File: config.mk
export PLATFORM = ihp-sg13g2
export DESIGN_NAME = fixed_point_divider
export DESIGN_NICKNAME = d
export VERILOG_FILES = /design/src/rtl/jpeg2k_fixed_pkg.sv /design/src/rtl/fixed_point_divider.sv
export SDC_FILE = /design/constraint.sdc
export NUM_CORES = 1
export LEC_CHECK = 0
export BUFFER_PORTS_ARGS = -buffer_cell sg13g2_buf_2
export CAP_MARGIN = 25
export CELL_PAD_IN_SITES_DETAIL_PLACEMENT = 1
export CELL_PAD_IN_SITES_GLOBAL_PLACEMENT = 1
export CORE_MARGIN = 22
export CORE_UTILIZATION = 45
export CTS_BUF_LIST = sg13g2_buf_4 sg13g2_buf_8
export DETAILED_ROUTE_END_ITERATION = 8
export GPL_ROUTABILITY_DRIVEN = 0
export GPL_TIMING_DRIVEN = 0
export PLACE_DENSITY = 0.86
export SLEW_MARGIN = 20
export SYNTH_ARGS = -nofsm -noshare
export SYNTH_HDL_FRONTEND = slang
export SYNTH_SLANG_ARGS = --single-unit
File: constraint.sdc
create_clock -name clk_i -period 2.39 [get_ports clk_i]
set_input_delay 0.478 -clock clk_i [delete_from_list [all_inputs] [get_ports clk_i]]
set_output_delay 0.478 -clock clk_i [all_outputs]
set_load 0.05 [all_outputs]
File: src/rtl/jpeg2k_fixed_pkg.sv
// Shared fixed-point helpers for the JPEG2000 datapath: saturation bounds,
// fixed-to-real conversion for simulation messages, and the divider state enum.
package jpeg2k_fixed_pkg;

    typedef enum logic [1:0] {
        IDLE = 2'd0,
        CALC = 2'd1,
        DONE = 2'd2
    } div_state_e;

    function automatic longint sat_max(input int width);
        return (longint'(1) <<< (width - 1)) - longint'(1);
    endfunction

    function automatic longint sat_min(input int width);
        return -(longint'(1) <<< (width - 1));
    endfunction

    function automatic real fx_to_real(input longint value, input int point);
        return real'(value) / (2.0 ** point);
    endfunction

endpackage

File: src/rtl/fixed_point_divider.sv
// Iterative signed fixed-point divider: radix-2 restoring division on operand
// magnitudes, one quotient bit per clock, result saturated to the output format.
module fixed_point_divider
    import jpeg2k_fixed_pkg::*;
#(
    parameter int AWidth   = 16,
    parameter int APoint   = 10,
    parameter int BWidth   = 16,
    parameter int BPoint   = 10,
    parameter int OutWidth = 16,
    parameter int OutPoint = 10
) (
    input  logic                       clk_i,
    input  logic                       rst_n_i,
    input  logic                       s_valid_i,
    output logic                       s_ready_o,
    input  logic signed [AWidth-1:0]   a_i,
    input  logic signed [BWidth-1:0]   b_i,
    output logic                       m_valid_o,
    input  logic                       m_ready_i,
    output logic signed [OutWidth-1:0] q_o,
    output logic                       ovf_o,
    output logic                       dz_o
);

    localparam int S    = OutPoint + BPoint - APoint;
    localparam int SU   = (S < 0) ? 0 : S;
    localparam int DW   = AWidth + SU;
    localparam int CntW = $clog2(DW + 1);
    localparam int CW   = ((DW > OutWidth) ? DW : OutWidth) + 1;

    generate
        if (S < 0) begin : g_bad_scale
            $error("fixed_point_divider: OutPoint + BPoint - APoint must be >= 0");
        end
    endgenerate

    div_state_e state_q, state_d;
    logic [CntW-1:0] cnt_q, cnt_d;

    logic [DW-1:0]     dq_q;
    logic [BWidth:0]   rem_q;
    logic [BWidth-1:0] bmag_q;
    logic              neg_q;
    logic              a_neg_q;
    logic              a_zero_q;
    logic              b_zero_q;

    logic signed [OutWidth-1:0] q_q, q_d;
    logic                       ovf_q, ovf_d;
    logic                       dz_q, dz_d;

    logic              accept;
    logic              finish;
    logic [AWidth-1:0] amag;
    logic [BWidth-1:0] bmag;
    logic [BWidth:0]   rem_sh;
    logic [BWidth:0]   rem_sub;
    logic              step_bit;

    function automatic logic signed [OutWidth-1:0] saturate(
        input  logic [DW-1:0] mag,
        input  logic          neg,
        output logic          ovf
    );
        logic [CW-1:0]              magx;
        logic [CW-1:0]              pos_lim;
        logic [CW-1:0]              neg_lim;
        logic signed [OutWidth-1:0] qs;
        magx    = CW'(mag);
        pos_lim = (CW'(1) << (OutWidth - 1)) - CW'(1);
        neg_lim = CW'(1) << (OutWidth - 1);
        qs      = OutWidth'(mag);
        ovf     = 1'b0;
        if (!neg && (magx > pos_lim)) begin
            ovf = 1'b1;
            qs  = OutWidth'(sat_max(OutWidth));
        end else if (neg && (magx > neg_lim)) begin
            ovf = 1'b1;
            qs  = OutWidth'(sat_min(OutWidth));
        end else if (neg) begin
            qs = -qs;
        end
        return qs;
    endfunction

    function automatic logic signed [OutWidth-1:0] div_zero_result(
        input logic a_neg,
        input logic a_zero
    );
        logic signed [OutWidth-1:0] qs;
        if (a_zero) begin
            qs = '0;
        end else if (a_neg) begin
            qs = OutWidth'(sat_min(OutWidth));
        end else begin
            qs = OutWidth'(sat_max(OutWidth));
        end
        return qs;
    endfunction

    // Magnitudes are unsigned so the most negative operand is exact.
    assign amag = a_i[AWidth-1] ? $unsigned(-a_i) : $unsigned(a_i);
    assign bmag = b_i[BWidth-1] ? $unsigned(-b_i) : $unsigned(b_i);

    assign accept = s_valid_i & s_ready_o;
    assign finish = (state_q == CALC) && (cnt_q == '0);

    assign rem_sh   = {rem_q[BWidth-1:0], dq_q[DW-1]};
    assign rem_sub  = rem_sh - {1'b0, bmag_q};
    assign step_bit = (rem_sh >= {1'b0, bmag_q});

    // Dividend bits shift out at the top while quotient bits shift in at the bottom.
    always_ff @(posedge clk_i) begin
        if (accept) begin
            dq_q     <= DW'(amag) << SU;
            rem_q    <= '0;
            bmag_q   <= bmag;
            neg_q    <= a_i[AWidth-1] ^ b_i[BWidth-1];
            a_neg_q  <= a_i[AWidth-1];
            a_zero_q <= (a_i == '0);
            b_zero_q <= (b_i == '0);
        end else if ((state_q == CALC) && (cnt_q != '0)) begin
            dq_q  <= {dq_q[DW-2:0], step_bit};
            rem_q <= step_bit ? rem_sub : rem_sh;
        end
    end

    always_comb begin
        q_d   = q_q;
        ovf_d = ovf_q;
        dz_d  = dz_q;
        if (finish) begin
            if (b_zero_q) begin
                q_d   = div_zero_result(a_neg_q, a_zero_q);
                ovf_d = 1'b0;
                dz_d  = 1'b1;
            end else begin
                q_d  = saturate(dq_q, neg_q, ovf_d);
                dz_d = 1'b0;
            end
        end
    end

    always_comb begin
        cnt_d = cnt_q;
        if (accept) begin
            cnt_d = CntW'(DW);
        end else if ((state_q == CALC) && (cnt_q != '0)) begin
            cnt_d = cnt_q - CntW'(1);
        end
    end

    always_ff @(posedge clk_i or negedge rst_n_i) begin
        if (!rst_n_i) begin
            state_q <= IDLE;
            cnt_q   <= '0;
            q_q     <= '0;
            ovf_q   <= 1'b0;
            dz_q    <= 1'b0;
        end else begin
            state_q <= state_d;
            cnt_q   <= cnt_d;
            q_q     <= q_d;
            ovf_q   <= ovf_d;
            dz_q    <= dz_d;
        end
    end

    always_comb begin
        state_d = state_q;
        case (state_q)
            IDLE:    if (s_valid_i) state_d = CALC;
            CALC:    if (cnt_q == '0) state_d = DONE;
            DONE:    if (m_ready_i) state_d = IDLE;
            default: state_d = IDLE;
        endcase
    end

    always_comb begin
        s_ready_o = 1'b0;
        m_valid_o = 1'b0;
        case (state_q)
            IDLE:    s_ready_o = 1'b1;
            DONE:    m_valid_o = 1'b1;
            default: ;
        endcase
    end

    assign q_o   = q_q;
    assign ovf_o = ovf_q;
    assign dz_o  = dz_q;

`ifndef SYNTHESIS
    logic signed [AWidth-1:0] a_raw_q;
    logic signed [BWidth-1:0] b_raw_q;

    always_ff @(posedge clk_i) begin
        if (accept) begin
            a_raw_q <= a_i;
            b_raw_q <= b_i;
        end
    end

    always_ff @(posedge clk_i) begin
        if (m_valid_o && m_ready_i && (ovf_q || dz_q)) begin
            $display("fixed_point_divider: %s a=%f b=%f q=%f",
                     dz_q ? "divide-by-zero" : "saturated",
                     fx_to_real(longint'(a_raw_q), APoint),
                     fx_to_real(longint'(b_raw_q), BPoint),
                     fx_to_real(longint'(q_q), OutPoint));
        end
    end
`endif

endmodule

# Yosys cells after proc, flatten, opt, wreduce, memory -nomap -nowiden
# Index checks and enable logic that the tools add are counted.
# Widths: inputs -> output; s select.
# word_totals
reg_bits	87
# op_classes
muxes	23
bitwise	2
reduce_logical	12
addsub	5
eq_ne	5
order_cmp	3
# op_table
cell	n
$mux 16	8
$mux 26	2
$neg 16->16	3
$logic_not 16->1	2
$gt 26x15->1 const B	1
$gt 26x16->1 const B	1
$ge 17x16->1	1
$sub 16x16->16	1
$mux 15	1
$mux 5	2
$mux 1	6
$mux 2	3
$pmux 2 s3	1
$logic_not 5->1	1
$reduce_bool 5->1	1
$sub 5x1->5 const B	1
$logic_and 1x1->1	4
$ne 2x2->1 const B	2
$reduce_and 3->1	1
$eq 2x1->1 const B	1
$eq 2x2->1 const B	1
$logic_not 2->1	1
$ne 2x1->1 const B	1
$reduce_bool 2->1	1
other kinds (3)	3

# Longest topological paths before layout
# Gate-level depths: netlist of the first run.
# logic_depth
depth_word	5
mapped_depth	12
mapped_depth_nobuf	10

# Worst setup path after synthesis of the first run
# OpenSTA, ideal clock, no wires.
# synth_path
path_kind	input to register
start	input b_i[1]
end	register b_zero_q
path_slack_ns	0.572
n_path_buf	0
cell_stages	10
setup_time_ns	0.117
t_required_ns	2.273
t_arrival_ns	1.701
cell_sequence	or4_1 > nor3_1 > nor2b_1 > nand2b_1 > or4_1 > nor3_1 > nand2b_1 > or2_1 > nor3_1 > a21o_1
# synth_via
elab_chain_len	1
# synth_lines
item	line_no	text
start: declaration	fixed_point_divider.sv:18	input logic signed [BWidth-1:0] b_i,
$logic_not 16->1	fixed_point_divider.sv:122	b_zero_q <= (b_i == '0);
end signal: assignment	fixed_point_divider.sv:122	
end: declaration	fixed_point_divider.sv:47	logic b_zero_q;
# No other way between the ends.
# A chain may end at the register's enable or synchronous reset.

# Worst setup path in the final report of the first run
# layout_path
start	register dq_q[25]
end	register rem_q[9]
# layout_via
elab_chain_len	2
word_cells_on_any_way	3
classes_between	1 x add/sub; 1 x order compare; 1 x mux
# layout_lines
item	line_no	text
start: declaration	fixed_point_divider.sv:41	logic [DW-1:0] dq_q;
start signal: assignment	fixed_point_divider.sv:116	dq_q <= DW'(amag) << SU;
start signal: assignment	fixed_point_divider.sv:124	dq_q <= {dq_q[DW-2:0], step_bit};
$sub 16x16->16 / $ge 17x16->1 (equally long branches)	fixed_point_divider.sv:110, fixed_point_divider.sv:111	
$mux 16 (*)	fixed_point_divider.sv:125	rem_q <= step_bit ? rem_sub : rem_sh;
end signal: assignment	fixed_point_divider.sv:125	
end: declaration	fixed_point_divider.sv:42	logic [BWidth:0] rem_q;
# Mark *: on every way between the ends. The rest lies on a longest branch, timed or not.

==> results.sh, run 1 <==
export IMPL_path_class="reg -> reg"
export IMPL_place_hpwl_um=17900
export IMPL_seq_area_um2=4262
export IMPL_design_area_um2=11370
export IMPL_worstPathRequired_ps=2490
export IMPL_fin_hold_ws_ps=295.1
export IMPL_final_period_utilization_pct=93.27
export IMPL_p_total_w=0.007384
export IMPL_p_leak_nw=574.5
export IMPL_antenna_found_initial=0
export IMPL_cts_tree="done"
export IMPL_first_pass_iters=4
export IMPL_coreArea_um2=21030
export IMPL_antenna_cells=0
export IMPL_fin_setup_tns_ps=0
export IMPL_cts_buffer_depth=2
export IMPL_ant_nets=0
export IMPL_finalMaxSlewViolations=0
export IMPL_netlist_instances=648
export IMPL_ys_seq_area_share_pct=43.90
export IMPL_area_delta_synth_final_pct=17.04
export IMPL_avgSynthCellArea_um2=14.99
export IMPL_max_cap_viol_count=0
export IMPL_crit_fanout=8
export IMPL_synth_ff_type="dfrbpq_1"
export IMPL_grt_pass1_wl_um=35060
export IMPL_violations="max-fanout violations"
export IMPL_clockRootBuffer="buf_8"
export IMPL_fmax_mhz=448.6
export IMPL_critPathCaptureType="flop"
export IMPL_grt_start_max_net_pins=17
export IMPL_ys_warn_count=1
export IMPL_fillCellCount=1499
export IMPL_fin_skew_ps=5.454
export IMPL_dr_total_vias=4972
export IMPL_hp_class="reg -> reg"
export IMPL_cts_max_level=4
export IMPL_place_inst=794
export IMPL_ir_drop_uv=8382
export IMPL_multiInputGateArea_um2=4854
export IMPL_routed_wl_um=22320
export IMPL_die_area_um2=36440
export IMPL_grt_ovfl_total=0
export IMPL_arrival_ps=2330
export IMPL_die_y_um=190.9
export IMPL_worstMarginPinSlew_ps=380.3
export IMPL_stdcell_count=826
export IMPL_max_slew_margin_rel_pct=84.83
export IMPL_critPathLaunchType="flop"
export IMPL_initial_utilization_pct=46.18
export IMPL_drv_fanout=1
export IMPL_synthesis_area_um2=9711
export IMPL_route_metal3_wl_um=9799
export IMPL_nNetsFinal=855
export IMPL_cts_buffers=17
export IMPL_cts_sinks=87
export IMPL_die_w_um=190.9
export IMPL_ys_ff_latch=87
export IMPL_power_density_nw_per_um2=649.7
export IMPL_wl_metal2_um=12020
export IMPL_synth_cell_type_count=37
export IMPL_drive_gt1_share_pct=12.35
export IMPL_io_buffers=53
export IMPL_worstSkewPairLatency_ps=230
export IMPL_drc=0
export IMPL_ctsHoldBuffers=0
export IMPL_fp_row_count=38
export IMPL_clkTransAtPathRegs_ps=30
export IMPL_setup_viol=0
export IMPL_hold_viol_final=0
export IMPL_grt_pass1_vias=5240
export IMPL_wl_per_cell_um=27.02
export IMPL_dpl_instance_area_um2=10870
export IMPL_drt_first_iter_violations=244
export IMPL_vias_per_cell=6.019
export IMPL_grtUsageTotal_pct=8.381
export IMPL_metal4_wirelength_um=501
export IMPL_outcome="finished, violations left"
export IMPL_num_tap_cells=0
export IMPL_ioPinCount=56
export IMPL_min_period_ps=2229
layer usage:
metal	part of all wire, %	global-route usage [%]
Metal5	0	0
Metal4	2.2	0.07391
Metal3	44	13.10
Metal2	54	21.30
synth_stat cells (2+ instances only):
library cell | instances | area share [%]
o21ai_1 | 96 | 9.0
dfrbpq_1 | 87 | 44
nand2_1 | 63 | 4.7
inv_1 | 43 | 2.4
xnor2_1 | 35 | 5.2
buf_1 | 34 | 2.5
a22oi_1 | 32 | 3.6
a21oi_1 | 27 | 2.5
nand2b_1 | 26 | 2.4
nor2b_1 | 26 | 2.4
nor2_1 | 24 | 1.8
nor3_1 | 24 | 2.2
nand3_1 | 22 | 2.1
xor2_1 | 21 | 3.1
nor3_2 | 12 | 2.0
or2_1 | 10 | 0.93
a21o_1 | 8 | 1.0
nor4_1 | 7 | 0.78
a221oi_1 | 6 | 0.90
and2_1 | 6 | 0.56
nand3b_1 | 6 | 0.78
nor4_2 | 4 | 0.90
or4_1 | 4 | 0.60
and3_1 | 3 | 0.39
buf_4 | 3 | 0.45
or3_1 | 3 | 0.39
buf_2 | 2 | 0.19
buf_8 | 2 | 0.49
mux2_1 | 2 | 0.37
nand4_1 | 2 | 0.22
nor2b_2 | 2 | 0.26
stage by stage:
stage / utilization, % / setup slack [ps]
floorplan: - / 571.9
global placement: 50.57 / 204.4
detailed placement: 51.67 / 57.35
CTS: 53.81 / 33.87
global route: 54.05 / -17.54
finish: 54.05 / 160.9
cell families (layout without fill, tap and decap cells):
logic type	count (synthesis)	after routing	share of synthesized area, %
AND/OR/NAND/NOR	248	248	24.05
buffers and inverters	84	201	6.073
multiplexers	2	2	0.3737
other	1	62	0.07475
AO/OA/AOI/OAI	170	170	17.16
XOR/XNOR	56	56	8.372
flip-flops	87	87	43.90
final timing paths:
path                            cells after the start       from   endpoint  slack, ps
worst max-delay path                               12   dq_q[25]   rem_q[9]        160
worst min-delay path                                2  rem_q[13]  rem_q[13]        300
worst max register to register                     12   dq_q[25]   rem_q[9]        160
worst min register to register                      2  rem_q[13]  rem_q[13]        300
max in group asynchronous                           4    rst_n_i     q_o[0]       1280
min in group asynchronous                           2    rst_n_i    q_o[15]        560
layout make-up:
type / instances / share of cell area [%]
multi-input combinational: 476 / 42.70
buffer: 41 / 3.129
timing repair buffer: 91 / 6.689
tie: 62 / 3.959
clock inverter: 9 / 0.4310
clock buffer: 17 / 3.528
sequential: 87 / 37.50
inverter: 43 / 2.059
cells in the final DEF, fill, tap and decap left out, types with 26 or more instances in the layout:
cell	netlist	routed
dfrbpq_1	87	87
inv_1	43	52
nand2b_1	26	26
buf_1	34	70
nor2b_1	26	26
xnor2_1	35	35
a21oi_1	27	27
o21ai_1	96	96
nand2_1	63	63
buf_2	2	57
tiehi	1	62
a22oi_1	32	32
registers in the layout, indices dropped and copies added, names as in the netlist, 2 cells and up:
signal,cells
dq_q,26
q_o,16
rem_q,16
bmag_q,16
cnt_q,5
state_q,2
power breakdown:
group | switching (W) | total, W | internal (W)
clock | 0.000398 | 0.000928 | 0.000529
sequential | 0.000385 | 0.00333 | 0.00295
combinational | 0.00182 | 0.00312 | 0.00130
critical path, stage by stage, from the launching register on:
cell      delay [ps]
dfrbpq_1         230
nand2b_2         160
a221oi_1         170
a21o_1           190
nor3_2            90
o21ai_1          250
a221oi_1         170
nor4_2           260
buf_8            140
buf_2            160
nor3_2            70
xnor2_1          110
o21ai_1          100
repair_timing:
action / CTS / global route
endpoints found under the setup margin: 0 / 16
gates resized for setup: 0 / 3
setup buffers: 0 / 6
Power figures use the tool's default switching activity.
==> run 2, diff against run 1 <==
--- a/config.mk
+++ b/config.mk
@@ -16,6 +16,7 @@
 export GPL_ROUTABILITY_DRIVEN = 0
 export GPL_TIMING_DRIVEN = 0
 export PLACE_DENSITY = 0.86
+export SETUP_SLACK_MARGIN = 0.3
 export SLEW_MARGIN = 20
 export SYNTH_ARGS = -nofsm -noshare
 export SYNTH_HDL_FRONTEND = slang
==> results.sh, run 2 (synthesis gave the netlist of run 1 again) <==
export IMPL_outcome="finished, violations left"
export IMPL_violations="max-fanout violations"
export IMPL_path_cells="nor2b_2 -> o21ai_1 -> nor3_2 -> o21ai_1 -> buf_2 -> o21ai_1 -> buf_1 -> buf_1 -> buf_1 -> buf_1 -> buf_1 -> buf_1 -> buf_1 -> buf_1 -> a21oi_1 -> nor4_2 -> xnor2_1 -> o21ai_1"
export IMPL_dp_slack_ps=57.35
export IMPL_num_tap_cells=0
export IMPL_max_slew_margin_rel_pct=82.94
export IMPL_setup_slack_ps=345.8
export IMPL_routed_wl_um=23600
export IMPL_critPathLaunchType="flop"
export IMPL_fp_row_count=38
export IMPL_die_area_um2=36440
export IMPL_die_w_um=190.9
export IMPL_area_delta_synth_final_pct=20.74
export IMPL_nNetsFinal=889
export IMPL_cts_buffers=17
export IMPL_grt_pass1_wl_um=35730
export IMPL_place_inst=794
export IMPL_place_hpwl_um=17900
export IMPL_fin_setup_tns_ps=0
export IMPL_vias_per_cell=6.049
export IMPL_rsz0062_at_grt="yes"
export IMPL_r2r_slack_ps=350
export IMPL_ir_drop_uv=30770
export IMPL_max_cap_viol_count=0
export IMPL_io_buffers=53
export IMPL_finalMaxSlewViolations=0
export IMPL_fmax_mhz=489.2
export IMPL_final_period_utilization_pct=85.53
export IMPL_grt_ovfl_total=0
export IMPL_power_density_nw_per_um2=659.7
export IMPL_wl_per_cell_um=27.44
export IMPL_grtUsageTotal_pct=8.569
export IMPL_arrival_ps=2150
export IMPL_stdcell_count=860
export IMPL_cts_sinks=87
export IMPL_fin_skew_ps=4.007
export IMPL_worstPathRequired_ps=2500
export IMPL_mostFrequentLayoutCells="101 x buf_1, 96 x o21ai_1, 81 x dfrbpq_1, 62 x nand2_1, 62 x tiehi"
export IMPL_drv_fanout=1
export IMPL_first_pass_iters=5
export IMPL_ioPinCount=56
export IMPL_final_common_cell="buf_1"
export IMPL_crit_fanout=4
export IMPL_grt_pass1_vias=5303
export IMPL_dr_total_vias=5202
export IMPL_drt_first_iter_violations=308
export IMPL_min_period_ps=2044
export IMPL_coreArea_um2=21030
export IMPL_worstMarginPinSlew_ps=427.8
export IMPL_cts_max_level=4
export IMPL_worstSkewPairLatency_ps=240
export IMPL_cpPeakStageDelay_ps=220
export IMPL_cts_buffer_depth=2
export IMPL_antenna_cells=0
export IMPL_initial_utilization_pct=46.18
export IMPL_largest_reg_flops=26
export IMPL_hold_viol_final=0
export IMPL_cts_tree="done"
export IMPL_antenna_found_initial=0
export IMPL_ant_nets=0
export IMPL_die_y_um=190.9
export IMPL_clkTransAtPathRegs_ps=30
export IMPL_setup_viol=0
export IMPL_p_leak_nw=551.2
export IMPL_path_common_cell="buf_1"
export IMPL_top_register="dq_q"
export IMPL_drive_gt1_share_pct=13.84
export IMPL_hp_class="reg -> reg"
export IMPL_critPathCaptureType="flop"
export IMPL_path_class="reg -> reg"
export IMPL_drc=0
export IMPL_clockRootBuffer="buf_8"
export IMPL_grt_start_max_net_pins=17
export IMPL_cp_slowest_cell="dfrbpq_1"
run 2: cell types whose count changed in the layout (fill, tap and decap cells not counted), moves of 2 or more:
cell and delta:
buf_2 +2, buf_1 +31, nor3_2 +2, nor4_1 -2, dfrbpq_2 +6, dfrbpq_1 -6, nor4_2 +2, nor3_1 -2
run 2: final timing paths:
| check | startpoint | endpoint | cells past startpoint |
|---|---|---|---|
| max | bmag_q[6] | rem_q[13] | 18 |
| min | rem_q[13] | rem_q[13] | 2 |
| max reg2reg | bmag_q[6] | rem_q[13] | 18 |
| min reg2reg | rem_q[13] | rem_q[13] | 2 |
| max in group asynchronous | rst_n_i | q_o[0] | 4 |
| min in group asynchronous | rst_n_i | q_o[15] | 2 |
run 2: timing repair:
action,4_1_cts,5_1_grt
gates resized for setup,2,20
hold buffers,0,0
setup endpoints to repair,16,26
setup buffers,14,26
pin swaps,5,20
run 2: final cells by class:
class / count / area [µm²]
Buffer: 41 / 364.7
Clock buffer: 17 / 401.0
Clock inverter: 9 / 48.99
Fill cell: 1490 / 9304
Inverter: 43 / 234.1
Multi-Input combinational cell: 476 / 4904
Sequential cell: 87 / 4273
Tie cell: 62 / 450.0
Timing Repair Buffer: 125 / 1049
run 2: routing by layer:
metal	wire length (µm)	up-vias	global-route usage, %
Metal2	12740	2429	22.01
Metal1	-	2641	-
Metal4	778	2	0.07391
Metal3	10060	130	13.21
Metal5	24	-	0
run 2: critical path, delay by kind of cell, from the launching register on:
| kind | cells | cell delay [ps] |
|---|---|---|
| buf+inv | 9 | 680 |
| compound gates | 5 | 490 |
| simple gates | 3 | 420 |
| flops | 1 | 220 |
| xor+xnor | 1 | 120 |
run 2: report_power, final:
part / switching (W) / total (W) / internal (W)
Sequential: 0.000395 / 0.00335 / 0.00296
Combinational: 0.00196 / 0.00345 / 0.00149
Clock: 0.000404 / 0.000934 / 0.000530
Total: 0.00276 / 0.00773 / 0.00498
run 2: through the flow:
stage / hold slack [ps] / util (%) / power [W] / area (µm²)
finish: 296.7 / 55.75 / 0.007735 / 11720
global route: 315.8 / 55.75 / 0.008185 / 11720
CTS: 297.0 / 54.31 / 0.007464 / 11420
detailed placement: 287.4 / 51.67 / 0.006415 / 10870
global placement: 272.2 / 50.57 / 0.006165 / 10630
floorplan: 262.4 / - / 0.005562 / 10150
==> run 3, diff against run 2 <==
--- a/config.mk
+++ b/config.mk
@@ -15,6 +15,7 @@
 export DETAILED_ROUTE_END_ITERATION = 8
 export GPL_ROUTABILITY_DRIVEN = 0
 export GPL_TIMING_DRIVEN = 0
+export MAX_ROUTING_LAYER = Metal4
 export PLACE_DENSITY = 0.86
 export SETUP_SLACK_MARGIN = 0.3
 export SLEW_MARGIN = 20
==> results.sh, run 3 (synthesis gave the netlist of run 1 again) <==
export IMPL_arrival_ps=2150
export IMPL_cts_max_level=4
export IMPL_cts_buffer_depth=2
export IMPL_p_sw_w=0.002743
export IMPL_critical_path_buf_inv_count=9
export IMPL_grt_start_max_net_pins=17
export IMPL_dr_total_vias=5121
export IMPL_antenna_cells=0
export IMPL_pwr_share_clk_pct=12.0
export IMPL_path_common_cell="buf_1"
export IMPL_critPathLaunchType="flop"
export IMPL_fp_row_count=38
export IMPL_setup_viol=0
export IMPL_cts_buffers=17
export IMPL_worstMarginPinSlew_ps=425.6
export IMPL_hp_class="reg -> reg"
export IMPL_cts_sinks=87
export IMPL_crit_fanout=4
export IMPL_drive_gt1_share_pct=13.99
export IMPL_worstPathRequired_ps=2490
export IMPL_die_area_um2=36440
export IMPL_first_pass_iters=4
export IMPL_max_slew_margin_rel_pct=83.03
export IMPL_reg2reg_depth=18
export IMPL_cts_tree="done"
export IMPL_fin_skew_ps=6.308
export IMPL_whs_path_depth=2
export IMPL_num_tap_cells=0
export IMPL_die_y_um=190.9
export IMPL_clockRootBuffer="buf_8"
export IMPL_crit_cells=18
export IMPL_final_core_util_pct=55.64
export IMPL_ir_drop_uv=18520
export IMPL_swShare_pct=35.52
export IMPL_fmax_mhz=487.6
export IMPL_routed_wl_um=23390
export IMPL_initial_utilization_pct=46.18
export IMPL_antenna_found_initial=0
export IMPL_coreArea_um2=21030
export IMPL_outcome="finished, violations left"
export IMPL_clkTransAtPathRegs_ps=30
export IMPL_io_buffers=53
export IMPL_grt_pass1_wl_um=35880
export IMPL_p_seq_share_pct=43.4
export IMPL_r2r_start="bmag_q[6]"
export IMPL_ant_nets=0
export IMPL_violations="max-fanout violations"
export IMPL_critPathCaptureType="flop"
export IMPL_path_cells="nor2b_2 -> o21ai_1 -> nor3_1 -> o21ai_1 -> buf_2 -> o21ai_1 -> buf_1 -> buf_1 -> buf_1 -> buf_1 -> buf_1 -> buf_1 -> buf_1 -> buf_2 -> a21oi_2 -> nor4_2 -> xnor2_1 -> o21ai_1"
export IMPL_p_leak_nw=553.4
export IMPL_ioPinCount=56
export IMPL_crit_family="buffers and inverters"
export IMPL_internal_power_w=0.004980
export IMPL_worstSkewPairLatency_ps=230
export IMPL_path_class="reg -> reg"
export IMPL_place_hpwl_um=17900
export IMPL_area_delta_synth_final_pct=20.50
export IMPL_grt_pass1_vias=5341
export IMPL_fin_setup_tns_ps=0
export IMPL_drc=0
export IMPL_final_period_utilization_pct=85.82
export IMPL_finalMaxSlewViolations=0
export IMPL_startpoint="bmag_q[6]"
export IMPL_top_register="dq_q"
export IMPL_p_comb_share_pct=44.6
export IMPL_drv_fanout=1
export IMPL_wl_per_cell_um=27.26
export IMPL_nNetsFinal=887
export IMPL_hp_start="rem_q[13]"
export IMPL_die_w_um=190.9
export IMPL_hold_viol_final=0
export IMPL_vias_per_cell=5.969
export IMPL_power_density_nw_per_um2=660.1
export IMPL_final_common_cell="buf_1"
export IMPL_min_period_ps=2051
export IMPL_drt_first_iter_violations=314
export IMPL_cp_slowest_cell="dfrbpq_1"
export IMPL_largest_reg_flops=26
export IMPL_cpPeakStageDelay_ps=220
export IMPL_ctsHoldBuffers=0
export IMPL_mostFrequentLayoutCells="97 x buf_1, 96 x o21ai_1, 81 x dfrbpq_1, 62 x nand2_1, 62 x tiehi"
export IMPL_grtUsageTotal_pct=11.92
export IMPL_grt_ovfl_total=0
export IMPL_rsz0062_at_grt="yes"
export IMPL_max_cap_viol_count=0
==> run 3: layer usage <==
metal / GRT usage [%] / part of all wire, % / vias to the layer above / wire (µm)
Metal1: - / - / 2639 / -
Metal2: 22.12 / 55 / 2385 / 12780
Metal3: 13.19 / 43 / 97 / 10050
Metal4: 0.07391 / 2.4 / 0 / 554
Metal5: - / 0 / - / 0
==> run 3: final timing paths <==
check | to | slack, ps
setup / recovery | rem_q[13] | 340
hold / removal | rem_q[13] | 300
setup reg to reg | rem_q[13] | 340
hold reg to reg | rem_q[13] | 300
max in group asynchronous | cnt_q[3] | 1270
min in group asynchronous | q_o[15] | 560
==> run 3: per-stage QoR <==
step / hold WS [ps] / instances / setup WS, ps / total power [W] / cell area [µm²]
2_1_floorplan: 262.4 / 709 / 571.9 / 0.005562 / 10150
3_3_place_gp: 272.2 / 762 / 204.4 / 0.006165 / 10630
3_5_place_dp: 287.4 / 794 / 57.35 / 0.006415 / 10870
4_1_cts: 297.0 / 834 / 289.7 / 0.007464 / 11420
5_1_grt: 315.9 / 858 / 185.1 / 0.008173 / 11700
6_report: 296.6 / 858 / 339.0 / 0.007724 / 11700
==> run 3: power groups by stage <==
| stage | combinational [W] | sequential (W) | clock, W |
|---|---|---|---|
| 2_1_floorplan | 0.00213 | 0.00344 | 0 |
| 3_3_place_gp | 0.00286 | 0.00331 | 0 |
| 3_5_place_dp | 0.00306 | 0.00335 | 0 |
| 4_1_cts | 0.00319 | 0.00333 | 0.000943 |
| 5_1_grt | 0.00377 | 0.00340 | 0.00100 |
| 6_report | 0.00344 | 0.00335 | 0.000928 |
==> run 3: layout make-up <==
type                            count  area (µm²)
Buffer                             41       364.7
Inverter                           43       234.1
Tie cell                           62       450.0
Timing Repair Buffer              123        1038
Sequential cell                    87        4273
Fill cell                        1490        9328
Clock inverter                      9       48.99
Multi-Input combinational cell    476        4892
Clock buffer                       17       401.0
==> run 3: timing repair <==
item                                    CTS  global route
setup buffers                            14            24
gates resized for setup                   2            21
endpoints found under the setup margin   16            26
hold endpoints to repair                  0             0
pin swaps                                 5            22
==> run 3: worst register-to-register path, stage by stage (launching register included) <==
cell	delay, ps
dfrbpq_1	220
nor2b_2	160
o21ai_1	100
nor3_1	140
o21ai_1	80
buf_2	100
o21ai_1	130
buf_1	100
buf_1	70
buf_1	60
buf_1	60
buf_1	80
buf_1	70
buf_1	60
buf_2	80
a21oi_2	70
nor4_2	150
xnor2_1	100
o21ai_1	90
